===== src/rtl/decode_scoreboard.sv =====
// Decode-stage register hazard scoreboard: tracks pending scalar/vector writes,
// stalls on RAW/WAW, drains on request. Optional macro DECODE_SCOREBOARD_PERF_EN.
//
// Ports:
//   clk, rst                 clock, async active-high reset
//   issue_valid              decode presents an instruction
//   rs1/rs2 (+_used, _vec)   source indices, read enable, vector-file select
//   rd, rd_scalar_we/vec_we  destination index and target files
//   wb_scalar_we/vec_we,wb_rd write-back clears
//   drain_req                request to empty all in-flight writes
//   stall, issue_fire        decode hold / instruction accepted
//   drain_ack                one-cycle pulse once drained
//   pending_scalar/vec       per-register pending bits
//   busy                     any pending bit set
//   wb_err                   sticky write-back to a non-pending register
//   stall_cycles,            (perf macro only) saturating cycle counters
//   hazard_cycles
module decode_scoreboard #(
  parameter int NREGS      = 32,
  parameter int REG_W      = 5,
  parameter int R0_IS_ZERO = 0
) (
  input  logic             clk,
  input  logic             rst,
  input  logic             issue_valid,
  input  logic [REG_W-1:0] rs1,
  input  logic [REG_W-1:0] rs2,
  input  logic             rs1_used,
  input  logic             rs2_used,
  input  logic             rs1_vec,
  input  logic             rs2_vec,
  input  logic [REG_W-1:0] rd,
  input  logic             rd_scalar_we,
  input  logic             rd_vec_we,
  input  logic             wb_scalar_we,
  input  logic             wb_vec_we,
  input  logic [REG_W-1:0] wb_rd,
  input  logic             drain_req,
  output logic             stall,
  output logic             issue_fire,
  output logic             drain_ack,
  output logic [NREGS-1:0] pending_scalar,
  output logic [NREGS-1:0] pending_vec,
  output logic             busy,
  output logic             wb_err
`ifdef DECODE_SCOREBOARD_PERF_EN
  ,
  output logic [31:0]      stall_cycles,
  output logic [31:0]      hazard_cycles
`endif
);

  typedef enum logic [1:0] {
    RUN   = 2'd0,
    DRAIN = 2'd1,
    ACK   = 2'd2
  } state_t;

  state_t state, state_nxt;

  logic [NREGS-1:0] s_mask;
  logic [NREGS-1:0] s_eff;
  logic [NREGS-1:0] s_set, s_clr, s_nxt;
  logic [NREGS-1:0] v_set, v_clr, v_nxt;
  logic             raw1, raw2, waw, hazard;
  logic             err_now;
  logic             nxt_empty;

  // Scalar r0 is masked out entirely when it is hardwired to zero.
  always_comb begin
    s_mask = '1;
    if (R0_IS_ZERO != 0) s_mask[0] = 1'b0;
  end

  assign s_eff = pending_scalar & s_mask;

  always_comb begin
    raw1   = rs1_used &
             (rs1_vec ? pending_vec[rs1] : s_eff[rs1]);
    raw2   = rs2_used &
             (rs2_vec ? pending_vec[rs2] : s_eff[rs2]);
    waw    = (rd_scalar_we & s_eff[rd]) |
             (rd_vec_we & pending_vec[rd]);
    hazard = raw1 | raw2 | waw;
  end

  // No write-back bypass: hazard uses registered pending state only.
  assign stall      = issue_valid &
                      (hazard | (state != RUN) | drain_req);
  assign issue_fire = issue_valid & ~stall;

  always_comb begin
    s_clr = '0;
    v_clr = '0;
    s_set = '0;
    v_set = '0;
    if (wb_scalar_we) s_clr[wb_rd] = 1'b1;
    if (wb_vec_we)    v_clr[wb_rd] = 1'b1;
    if (issue_fire & rd_scalar_we) s_set[rd] = 1'b1;
    if (issue_fire & rd_vec_we)    v_set[rd] = 1'b1;
    s_set = s_set & s_mask;
    // Set applied after clear so a same-cycle reissue stays pending.
    s_nxt = (pending_scalar & ~s_clr) | s_set;
    v_nxt = (pending_vec & ~v_clr) | v_set;
  end

  assign nxt_empty = ~(|s_nxt) & ~(|v_nxt);

  assign err_now = (wb_scalar_we & ~pending_scalar[wb_rd]) |
                   (wb_vec_we & ~pending_vec[wb_rd]);

  always_ff @(posedge clk or posedge rst) begin
    if (rst) begin
      pending_scalar <= '0;
      pending_vec    <= '0;
      wb_err         <= 1'b0;
    end else begin
      pending_scalar <= s_nxt;
      pending_vec    <= v_nxt;
      if (err_now) wb_err <= 1'b1;
    end
  end

  assign busy = (|pending_scalar) | (|pending_vec);

  // FSM state register
  always_ff @(posedge clk or posedge rst) begin
    if (rst) state <= RUN;
    else     state <= state_nxt;
  end

  // FSM next state
  always_comb begin
    state_nxt = state;
    unique case (state)
      RUN:     if (drain_req) state_nxt = DRAIN;
      DRAIN:   if (nxt_empty) state_nxt = ACK;
      ACK:     state_nxt = RUN;
      default: state_nxt = RUN;
    endcase
  end

  // FSM outputs
  always_comb begin
    drain_ack = (state == ACK);
  end

`ifdef DECODE_SCOREBOARD_PERF_EN
  logic hz_cnt;
  assign hz_cnt = issue_valid & hazard & (state == RUN);

  always_ff @(posedge clk or posedge rst) begin
    if (rst) begin
      stall_cycles  <= '0;
      hazard_cycles <= '0;
    end else begin
      if (stall && stall_cycles != 32'hFFFF_FFFF)
        stall_cycles <= stall_cycles + 32'd1;
      if (hz_cnt && hazard_cycles != 32'hFFFF_FFFF)
        hazard_cycles <= hazard_cycles + 32'd1;
    end
  end
`endif

endmodule


===== config.mk =====
export PLATFORM = ihp-sg13g2
export DESIGN_NAME = decode_scoreboard
export DESIGN_NICKNAME = d
export VERILOG_FILES = /design/src/rtl/decode_scoreboard.sv
export SDC_FILE = /design/constraint.sdc
export NUM_CORES = 1
export LEC_CHECK = 0
export BUFFER_PORTS_ARGS = -buffer_cell sg13g2_buf_2
export CAP_MARGIN = 20
export CELL_PAD_IN_SITES_DETAIL_PLACEMENT = 1
export CELL_PAD_IN_SITES_GLOBAL_PLACEMENT = 2
export CORE_MARGIN = 20
export CORE_UTILIZATION = 35
export CTS_CLUSTER_SIZE = 5
export DETAILED_ROUTE_END_ITERATION = 16
export GPL_ROUTABILITY_DRIVEN = 0
export HOLD_SLACK_MARGIN = 0.02
export PLACE_DENSITY_LB_ADDON = 0.1
export SYNTH_ARGS = -nofsm -noshare
export SYNTH_HDL_FRONTEND = slang
export SYNTH_SLANG_ARGS = --single-unit
export TNS_END_PERCENT = 20

===== constraint.sdc =====
create_clock -name clk -period 1.9 [get_ports clk]
set_input_delay 0.38 -clock clk [delete_from_list [all_inputs] [get_ports clk]]
set_output_delay 0.38 -clock clk [all_outputs]
set_load 0.02 [all_outputs]

==> metrics.md, run 1 <==
| Metric | Value |
|---|---|
| Clk pwr share | 0.344 |
| Synthesis-to-finish area growth | 31.9% |
| DRC Markers | 0 |
| # Taps | 0 |
| Die height | 211 um |
| Metal3 usage | 0.184 |
| Metal2 Use GR | 0.288 |
| Crit Path Class | primary input to primary output |
| Final hold violations | 0 |
| CTS Buffer Depth | 2 |
| Vias in the first global route | approximately 6,700 |
| Yosys warns | 1 |
| Count of final setup violators | 3 |
| Most common cell after layout, fill and taps aside | buf_1 |
| Core box area | 28,300 sq um |
| HPWL Detailed | 31,500 um |
| Global-route wire length before repair | around 56,000 um |
| Avg Inst Size Synth | between 15 and 20 sq um |
| Pre-CTS WS | -292 ps |
| Leak Pwr | about 0.94 uW |
| Worst VDD drop | around 5400 uV |
| RSZ-0062 raised after global routing | true |
| GRT Resource Usage Total | 0.116 |
| Hold_buf cts | 0 |
| Remaining antenna violation count | 0 |
| Max-fanout violation count | 1 |
| Net Sw Frac | 0.254 |
| H-tree depth | 4 |
| GR Overflow Total | 0 |
| Most frequent cells in the layout | buf_1 (155), o21ai_1 (136), buf_2 (112), mux2_1 (48), dfrbpq_1 (42) |
| CTS Buf Count | 17 |
| Tcrit/Tclk final | 1.05 |
| Worst skew pair latency | roughly 300 ps |
| GR Layer Usage Metal4 | 0.00318 |
| Critical Path RT | 1520 ps |
| DR WL/cell | around 44 um |
| Internal | just under 4000 uW |
| CTS Sinks | 67 |
| Hold Crit Start | state[1]$_DFFE_PP0P_ |
| Logic gate share of total power | 0.232 |
| P_sw | between 1000 and 1500 uW |
| Number of distinct library cells after synthesis | 31 |
| I/O Buffers | 100 |
| F_max | between 500 and 600 MHz |
| Status | complete, but fails checks |
| R2r startpoint | pending_vec[14]$_DFF_PP0_ |
| Filler cells | just under 2,000 |
| Cell taking the most area after synthesis | dfrbpq_1 |
| ANT cells | 0 |
| Pwr dens | ~400 nW/um^2 |
| Die Span X | around 210 um |
| CP Capture Type | primary output |
| Via-per-instance ratio | roughly 7.1 |
| GR peak layer | Metal2 |
| I/O pin total | a little over 100 |
| Drt pass-1 iters | 4 |
| Arr. time, crit path | around 1600 ps |
| Mapped Nets | between 600 and 700 |
| Initial core utilization | 0.360 |
| Row count | 44 |
| Post-Route Skew | roughly 5.4 ps |
| Post-synthesis sequential area ratio | 0.322 |
| Worst-margin pin slew | 438 ps |
| Failing checks | max-fanout violations, negative setup slack |
| Initial antenna violation count | 0 |
| Layout Nets | 914 |
| Synthesized area | between 10,000 and 15,000 sq um |
| Yosys reg bits | 67 |
| Iteration-0 DRC Markers | between 400 and 500 |
| Post-synth top area share | 0.322 |
| Worst slew margin | 0.826 |
| Design Power | ~5300 uW |
| Max-Cap Viols | 0 |
| Post-route worst setup slack | -95.9 ps |
| CTS tree | built |
| Post-synthesis cell count | just over 600 |
| Top post-synthesis cells by area | dfrbpq_1 (32%), mux4_1 (15%), o21ai_1 (12%), mux2_1 (8.5%), nand4_1 (3.5%) |
| Max FO, Critical Path | 8 |
| Final Core Density | 0.474 |
| CP startpoint | rd[2] |
| Total number of vias | around 6,400 |
| Critical Path Start Type | primary input |
| WL final | slightly below 40,000 um |
| Sum of negative setup slack | -209 ps |
| Slew Viols, Final | 0 |
| CTS clk-pin slew, worst paths | ~30 ps |
| CTS root buf | buf_8 |
| Largest net degree at the start of global routing | 17 |
| Hold/Removal Path Class | flop to flop |
| Ys flop type | dfrbpq_1 |
| Proportion of layout cells with a drive suffix above 1 | 0.244 |
| Die Footprint | ~44,000 sq um |
| Seq pwr share | 0.424 |
| Final worst path period need | about 2000 ps |
[path summary, 6_finish.rpt]
check	endpoint	slack [ps]	cells after the start
setup / recovery	issue_fire	-100	10
max in group asynchronous	pending_vec[30]$_DFF_PP0_	950	4
hold reg to reg	state[1]$_DFFE_PP0P_	280	1
hold / removal	state[1]$_DFFE_PP0P_	280	1
setup reg to reg	pending_scalar[18]$_DFF_PP0_	130	10
min in group asynchronous	pending_vec[8]$_DFF_PP0_	470	2
[cells in the mapped netlist, types with 15 or more instances]
library cell  number
buf_1             33
mux2_1            48
nand3_1           23
dfrbpq_1          67
nand2_1           31
nor4_1            22
o21ai_1          136
buf_4             17
mux4_1            41
nor2b_1           15
nand4_1           33
nor2_1            30
[power by group through the flow]
stage          combinational (uW)  sequential (uW)  clock (uW)
3_5_place_dp                 1180             2250           0
4_1_cts                      1210             2240        1840
3_3_place_gp                 1170             2240           0
6_report                     1230             2250        1830
2_1_floorplan                 637             2240           0
5_1_grt                      1310             2260        1900
[cell type report]
type,count,area [sq um],area share
clock inverters,13,70.8,0.00526
repair buffers,310,3040,0.226
inverters,11,61.7,0.00459
multi-input cells,475,6190,0.460
clock buffers,17,749,0.0558
flip-flops and latches,67,3330,0.248
[state kept, by name (all words and copies together) (netlist names)]
register        cells
wb_err              1
pending_vec        32
state               2
pending_scalar     32
[critical path, stage by stage]
cell and delay [ps]:
buf_4 80, buf_1 80, buf_1 70, and3_1 110, a221oi_1 190, a221oi_1 170
nor3_2 170, and2_1 140, and3_2 160, buf_8 80
[through the flow]
stage          cell area (sq um)  cells  hold slack [ps]
2_1_floorplan              10200    620              246
3_3_place_gp               12300    858              261
3_5_place_dp               12300    858              277
4_1_cts                    13400    893              285
5_1_grt                    13400    893              305
6_report                   13400    893              280
[cell families after synthesis]
kind of cell | share of synthesized area
buffers and inverters | 0.0773
muxes | 0.239
AOI/OAI and AO/OA | 0.151
and+or+nand+nor | 0.211
DFF | 0.322
[what timing repair did]
| item | in CTS | in global routing |
|---|---|---|
| pin swaps | 9 | 4 |
| setup endpoints to repair | 6 | 9 |
| setup buffers | 5 | 0 |
| resized for setup | 37 | 14 |
[layer usage]
layer	part of all wire	wire length, um
Metal5	0.00031	12
Metal3	0.45	17600
Metal2	0.51	19800
Metal4	0.038	1470
No activity file was read; power rests on OpenSTA's default activity.
==> inputs of run 2 (changes only) <==
- SKIP_LAST_GASP: default -> 1
==> run 2 against run 1 <==
Net effect: the flow still finishes with violations (max-fanout violations, negative setup slack); sequential share of layout area fell by 0.72 points; non-clock buffer count grew 30; utilization increased by 1.7 points; first-iteration DRC count increased by 3.0%; combinational power grew 6%; die area is the same; critical endpoint unchanged; worst setup slack improved by 19 ps; final area grew 3.6%; fmax grew 0.97%; highest routed layer unchanged; largest power group unchanged; worst hold slack hardly changed; via count rose by 2.7%.
==> metrics.md, run 2 (same netlist as run 1, synthesis figures left out) <==
| Metric | Value |
|---|---|
| Arr. time, crit path | 1600 ps (-20 ps) |
| HPWL Detailed | 31,500 um (unchanged) |
| Largest net degree at the start of global routing | 17 (unchanged) |
| CTS root buf | buf_8 |
| CTS Sinks | 67 (unchanged) |
| Filler cells | 1,951 (-1.0%) |
| GR Overflow Total | 0 (unchanged) |
| Reg2Reg Depth | 10 (unchanged) |
| F_max | 506 MHz (+0.97%) |
| Register area | 3350 sq um (+0.60%) |
| I/O Buffers | 100 (unchanged) |
| Post-route worst setup slack | -76.8 ps (+19.1 ps) |
| Leak Pwr | 0.922 uW (-2.5%) |
| Net Sw Frac | 0.253 (-0.00128) |
| WL final | 39,300 um (+1.1%) |
| Critical Path Start Type | primary input |
| CTS Buffer Depth | 2 (unchanged) |
| Most common cell after layout, fill and taps aside | buf_1 |
| Max-fanout violation count | 1 (unchanged) |
| Core box area | 28,300 sq um (unchanged) |
| CTS Buf Count | 17 (unchanged) |
| Post-Route Skew | 4.70 ps (-0.740 ps) |
| Hold endpoint | state[1]$_DFFE_PP0P_ |
| Final hold violations | 0 (unchanged) |
| Final worst path period need | 1980 ps (-19.1 ps) |
| Failing checks | max-fanout violations, negative setup slack |
| H-tree depth | 4 (unchanged) |
| Max-Cap Viols | 0 (unchanged) |
| Worst skew pair latency | 300 ps (about the same) |
| CTS tree | built |
| Hold depth | 1 (unchanged) |
| Clk pwr share | 0.340 (-0.004) |
| Reg-to-reg slack, setup | 150 ps (+20 ps) |
| Iteration-0 DRC Markers | 476 (+3.0%) |
| Count of final setup violators | 2 (-1) |
| # Taps | 0 (unchanged) |
| Worst slew margin | 0.825 (about the same) |
| Placed inst area | 12,300 sq um (unchanged) |
| Initial antenna violation count | 0 (unchanged) |
| Seq pwr share | 0.418 (-0.006) |
| Critical Path RT | 1520 ps (about the same) |
| Crit Path Class | primary input to primary output |
| DR WL/cell | 42.6 um (-2.2%) |
| Synthesis-to-finish area growth | 36.6% |
| Worst-margin pin slew | 439 ps (+1.22 ps) |
| Global-route wire length before repair | 56,100 um (about the same) |
| CP Capture Type | primary output |
| Die Footprint | 44,400 sq um (unchanged) |
| R2r startpoint | pending_vec[6]$_DFF_PP0_ |
| Tcrit/Tclk final | 1.04 (-0.0101) |
| Largest regs | pending_scalar: 32 flops, pending_vec: 32 flops, state: 2 flops |
| Max FO, Critical Path | 5 (-3) |
| GRT Resource Usage Total | 0.116 (about the same) |
| Vias in the first global route | 6,677 (-0.030%) |
| WHS | 280 ps (-0.267 ps) |
| Drt pass-1 iters | 5 (+1) |
| Hold/Removal Path Class | flop to flop |
| Hold_buf cts | 0 (unchanged) |
| Die Span X | 211 um (unchanged) |
| Design area | 13,900 sq um (+3.6%) |
| Placed instance count | 858 (unchanged) |
| CTS clk-pin slew, worst paths | 30 ps (about the same) |
| Cell Count, Final, Fillers Out | 923 (+3.4%) |
| Worst VDD drop | 7120 uV (+31%) |
| Row count | 44 (unchanged) |
| Die height | 211 um (unchanged) |
| Reg2Reg Capture Point | pending_scalar[27]$_DFF_PP0_ |
| Initial core utilization | 0.360 (unchanged) |
| Multi-input gate area | 6230 sq um (+0.59%) |
| DRC Markers | 0 (unchanged) |
| Proportion of layout cells with a drive suffix above 1 | 0.258 (+0.0137) |
| Pwr dens | 386 nW/um^2 (-2.1%) |
| Layout Nets | 944 (+3.3%) |
| P_sw | 1360 uW (+0.88%) |
| I/O pin total | 101 (unchanged) |
| Total number of vias | 6,554 (+2.7%) |
| Most frequent cells in the layout | buf_1 (180), o21ai_1 (136), buf_2 (111), mux2_1 (48), mux4_1 (41) |
| Status | complete, but fails checks |
| Sum of negative setup slack | -93.1 ps (+116 ps) |
| ANT cells | 0 (unchanged) |
| Via-per-instance ratio | 7.10 (-0.64%) |
| Slew Viols, Final | 0 (unchanged) |
| RSZ-0062 raised after global routing | true |
| Logic gate share of total power | 0.242 (+0.010) |
| Hold Crit Start | state[1]$_DFFE_PP0P_ |
| Internal | 4020 uW (+1.6%) |
| Remaining antenna violation count | 0 (unchanged) |
==> run 2: metrics by stage <==
step | utilization | total power, uW | setup slack [ps]
2_1_floorplan | - | 2880 | -50.5
3_3_place_gp | 0.435 | 3410 | -267
3_5_place_dp | 0.435 | 3430 | -292
4_1_cts | 0.472 | 5290 | -123
5_1_grt | 0.491 | 5550 | -168
6_report | 0.491 | 5380 | -76.8
==> run 2: area by class of cell <==
cell class,count,share of cell area
Multi-Input combinational cell,475,0.447
Sequential cell,67,0.240
Inverter,11,0.00443
Timing Repair Buffer,340,0.249
Clock inverter,13,0.00508
Clock buffer,17,0.0538
==> run 2: critical path, cell delays in order <==
cell	delay, ps
buf_16	50
buf_8	70
mux4_1	220
nor2_2	60
nor3_1	50
or4_1	230
a221oi_1	150
buf_2	140
and3_2	160
buf_8	80
==> run 2: worst max-delay path by stage <==
stage / startpoint / to / slack, ps / depth (start not counted)
floorplan: rd[0] / issue_fire / -50 / 9
global placement: rs2[3] / pending_scalar[18]$_DFF_PP0_ / -270 / 11
detailed placement: rs2[2] / pending_vec[17]$_DFF_PP0_ / -290 / 12
CTS: rs2[2] / issue_fire / -120 / 10
global route: rs2[2] / issue_fire / -170 / 11
finish: rs2[2] / issue_fire / -80 / 10
==> run 2: timing repair <==
action / 4_1_cts / 5_1_grt
hold endpoints to repair: 0 / 0
cloned: 0 / 0
resized for setup: 31 / 55
pin swaps: 9 / 16
setup buffers: 5 / 30
endpoints found under the setup margin: 6 / 19
==> run 2: power by group through the flow <==
stage | logic [uW] | registers [uW] | clock network [uW]
global route | 1390 | 2260 | 1900
floorplan | 637 | 2240 | 0
finish | 1300 | 2250 | 1830
CTS | 1210 | 2240 | 1840
global placement | 1170 | 2240 | 0
detailed placement | 1180 | 2250 | 0
==> run 2: layer usage <==
layer,routed length (um),vias up,track usage
Metal5,57,-,0
Metal4,1740,6,0.00318
Metal3,17600,253,0.184
Metal2,20000,3255,0.288
Metal1,-,3040,-
==> inputs of run 3 (changes only) <==
--- a/config.mk
+++ b/config.mk
@@ -17,4 +17,5 @@
 export HOLD_SLACK_MARGIN = 0.02
 export PLACE_DENSITY_LB_ADDON = 0.1
+export RECOVER_POWER = 50
 export SKIP_LAST_GASP = 1
 export SYNTH_ARGS = -nofsm -noshare
==> constraint.sdc (replaced) <==
create_clock -name clk -period 1.9 [get_ports clk]
set_input_delay 0.19 -clock clk [delete_from_list [all_inputs] [get_ports clk]]
set_output_delay 0.19 -clock clk [all_outputs]
set_load 0.02 [all_outputs]
==> run 3 against run 2 <==
Net effect: the flow finishes with violations (max-fanout violations); combinational power fell by 10%; sequential share of layout area rose by 2.2 points; fmax grew 6.4%; non-clock buffer count fell by 90; worst hold slack got worse by 160 ps; global-route usage down 0.070 points; wire length is 1.3% lower; final cell count is 9.8% lower; sequential cell count unchanged; final area decreased by 9.5%; sequential power is essentially flat; register-to-register slack got worse by 110 ps; critical endpoint is now pending_vec[17]$_DFF_PP0_.
==> metrics.md, run 3 (same netlist as run 1, synthesis figures left out) <==
| Metric | Value |
|---|---|
| Die Span X | 211 um (unchanged) |
| HPWL Detailed | 31,700 um (+0.73%) |
| F_max | 538 MHz (+6.4%) |
| Max stage delay cell, worst path | dfrbpq_1 |
| I/O pin total | 101 (unchanged) |
| Initial antenna violation count | 0 (unchanged) |
| # Taps | 0 (unchanged) |
| Tcrit/Tclk final | 0.978 (-0.0625) |
| Iteration-0 DRC Markers | 475 (-0.21%) |
| Cell Chain, Critical Path | mux2_1, nor2_1, nor3_1, or4_1, a221oi_1, buf_4, buf_2, buf_1, nand4_1, buf_4, buf_1, o21ai_1 |
| Max incr delay on CP | 270 ps (+40 ps) |
| Total number of vias | 6,248 (-4.7%) |
| Hold_buf cts | 0 (unchanged) |
| Initial core utilization | 0.360 (unchanged) |
| CTS tree | built |
| Proportion of layout cells with a drive suffix above 1 | 0.198 (-0.0598) |
| GRT Resource Usage Total | 0.115 (-0.000697) |
| Leak Pwr | 0.992 uW (+7.6%) |
| Routed length on Metal2 | 18,900 um (-5.2%) |
| H-tree depth | 4 (unchanged) |
| Critical Path Start Type | flop |
| Worst skew pair latency | 300 ps (about the same) |
| DRC Markers | 0 (unchanged) |
| Die height | 211 um (unchanged) |
| WHS | 118 ps (-162 ps) |
| Vias in the first global route | 6,484 (-2.9%) |
| CTS root buf | buf_8 |
| Via-per-instance ratio | 7.50 (+5.6%) |
| Sum of negative setup slack | 0 ps (+93.1 ps) |
| DR WL/cell | 46.6 um (+9.4%) |
| Largest net degree at the start of global routing | 17 (unchanged) |
| GR Overflow Total | 0 (unchanged) |
| Global-route wire length before repair | 55,400 um (-1.3%) |
| CTS Sinks | 67 (unchanged) |
| Metal4 routed WL | 2050 um (+18%) |
| Most frequent cells in the layout | o21ai_1 (136), buf_1 (128), buf_2 (96), dfrbpq_1 (52), mux2_1 (47) |
| Pwr dens | 414 nW/um^2 (+7.1%) |
| Final hold violations | 0 (unchanged) |
| Crit Path Class | flop to flop |
| Core box area | 28,300 sq um (unchanged) |
| CTS Buffer Depth | 2 (unchanged) |
| CP Capture Type | flop |
| Register area | 3310 sq um (-1.1%) |
| Synthesis-to-finish area growth | 23.7% |
| Largest regs | pending_scalar: 32 flops, pending_vec: 32 flops, state: 2 flops |
| Worst VDD drop | 12,100 uV (+70%) |
| Filler cells | 1,987 (+1.8%) |
| WL Metal3 | 17,800 um (+1.5%) |
| Most common cell after layout, fill and taps aside | o21ai_1 |
| Count of final setup violators | 0 (-2) |
| Worst slew margin | 0.862 (+0.0368) |
| ANT cells | 0 (unchanged) |
| Remaining antenna violation count | 0 (unchanged) |
| Arr. time, crit path | 2030 ps (+430 ps) |
| Max-fanout violation count | 1 (unchanged) |
| Slew Viols, Final | 0 (unchanged) |
| Status | complete, but fails checks |
| WL final | 38,800 um (-1.3%) |
| Worst-margin pin slew | 346 ps (-92.3 ps) |
| Die Footprint | 44,400 sq um (unchanged) |
| Drt pass-1 iters | 4 (-1) |
| I/O Buffers | 100 (unchanged) |
| Post-Route Skew | 13.9 ps (+9.25 ps) |
| CTS clk-pin slew, worst paths | 30 ps (about the same) |
| Critical Path RT | 2070 ps (+550 ps) |
| Row count | 44 (unchanged) |
| Hold/Removal Path Class | primary input to flop |
| Final worst path period need | 1860 ps (-119 ps) |
| Max-Cap Viols | 0 (unchanged) |
| CTS Buf Count | 17 (unchanged) |
| Layout Nets | 854 (-9.5%) |
| RSZ-0062 raised after global routing | true |
| Failing checks | max-fanout violations |
| Max FO, Critical Path | 8 (+3) |
| Multi-input gate area | 6150 sq um (-1.3%) |
[run 3: changes by cell type in the layout (fill, tap and decap cells not counted), moves of 4 or more]
cell | previous run | this run
nor2_2 | 4 | 0
dfrbpq_1 | 31 | 52
nor2_1 | 26 | 30
buf_8 | 23 | 11
buf_1 | 180 | 128
buf_16 | 24 | 16
buf_2 | 111 | 96
dfrbpq_2 | 36 | 15
[run 3: final timing paths]
| kind | slack, ps | cells after the start | from | to |
|---|---|---|---|---|
| worst max-delay path | 40 | 12 | pending_vec[11]$_DFF_PP0_ | pending_vec[17]$_DFF_PP0_ |
| worst min-delay path | 120 | 3 | wb_scalar_we | wb_err$_DFFE_PP0P_ |
| worst max register to register | 40 | 12 | pending_vec[11]$_DFF_PP0_ | pending_vec[17]$_DFF_PP0_ |
| worst min register to register | 290 | 1 | state[1]$_DFFE_PP0P_ | state[1]$_DFFE_PP0P_ |
| max in group asynchronous | 980 | 4 | rst | pending_vec[14]$_DFF_PP0_ |
| min in group asynchronous | 280 | 2 | rst | pending_vec[18]$_DFF_PP0_ |
[run 3: layer usage]
metal | GRT usage | share of wire
Metal2 | 0.275 | 0.49
Metal3 | 0.187 | 0.46
Metal4 | 0.00935 | 0.053
Metal5 | 0 | 0.00049
[run 3: layout make-up]
type / instances / share of cell area
Clock buffer: 17 / 0.0595
Clock inverter: 13 / 0.00561
Multi-Input combinational cell: 475 / 0.488
Sequential cell: 67 / 0.263
Timing Repair Buffer: 250 / 0.180
Inverter: 11 / 0.00475
[run 3: timing repair]
| item | 4_1_cts | 5_1_grt |
|---|---|---|
| setup buffers | 4 | 2 |
| resized for setup | 13 | 32 |
| cloned | 0 | 0 |
| pin swaps | 2 | 8 |
| endpoints found under the setup margin | 2 | 39 |
[run 3: power by group]
group	internal (uW)	total, uW	switching (uW)
combinational	527	1170	642
clock	1280	1820	543
sequential	2080	2220	139
[run 3: critical path: cells and delay by family (launching register included)]
kind	cells	cell delay (ps)
buffers and inverters	5	580
DFF	1	270
and+or+nand+nor	4	470
AOI/OAI and AO/OA	2	240
muxes	1	160
[run 3: metrics by stage]
| step | power, uW | utilization | instance area [sq um] | cells | setup WS (ps) |
|---|---|---|---|---|---|
| after detailed placement | 3380 | 0.412 | 11700 | 798 | -34.7 |
| after global placement | 3370 | 0.412 | 11700 | 798 | -33.3 |
| after global routing | 5390 | 0.445 | 12600 | 833 | -60.8 |
| after floorplan | 2870 | - | 10200 | 620 | 253 |
| after CTS | 5210 | 0.443 | 12600 | 832 | -5.49 |
| final | 5210 | 0.445 | 12600 | 833 | 42.0 |
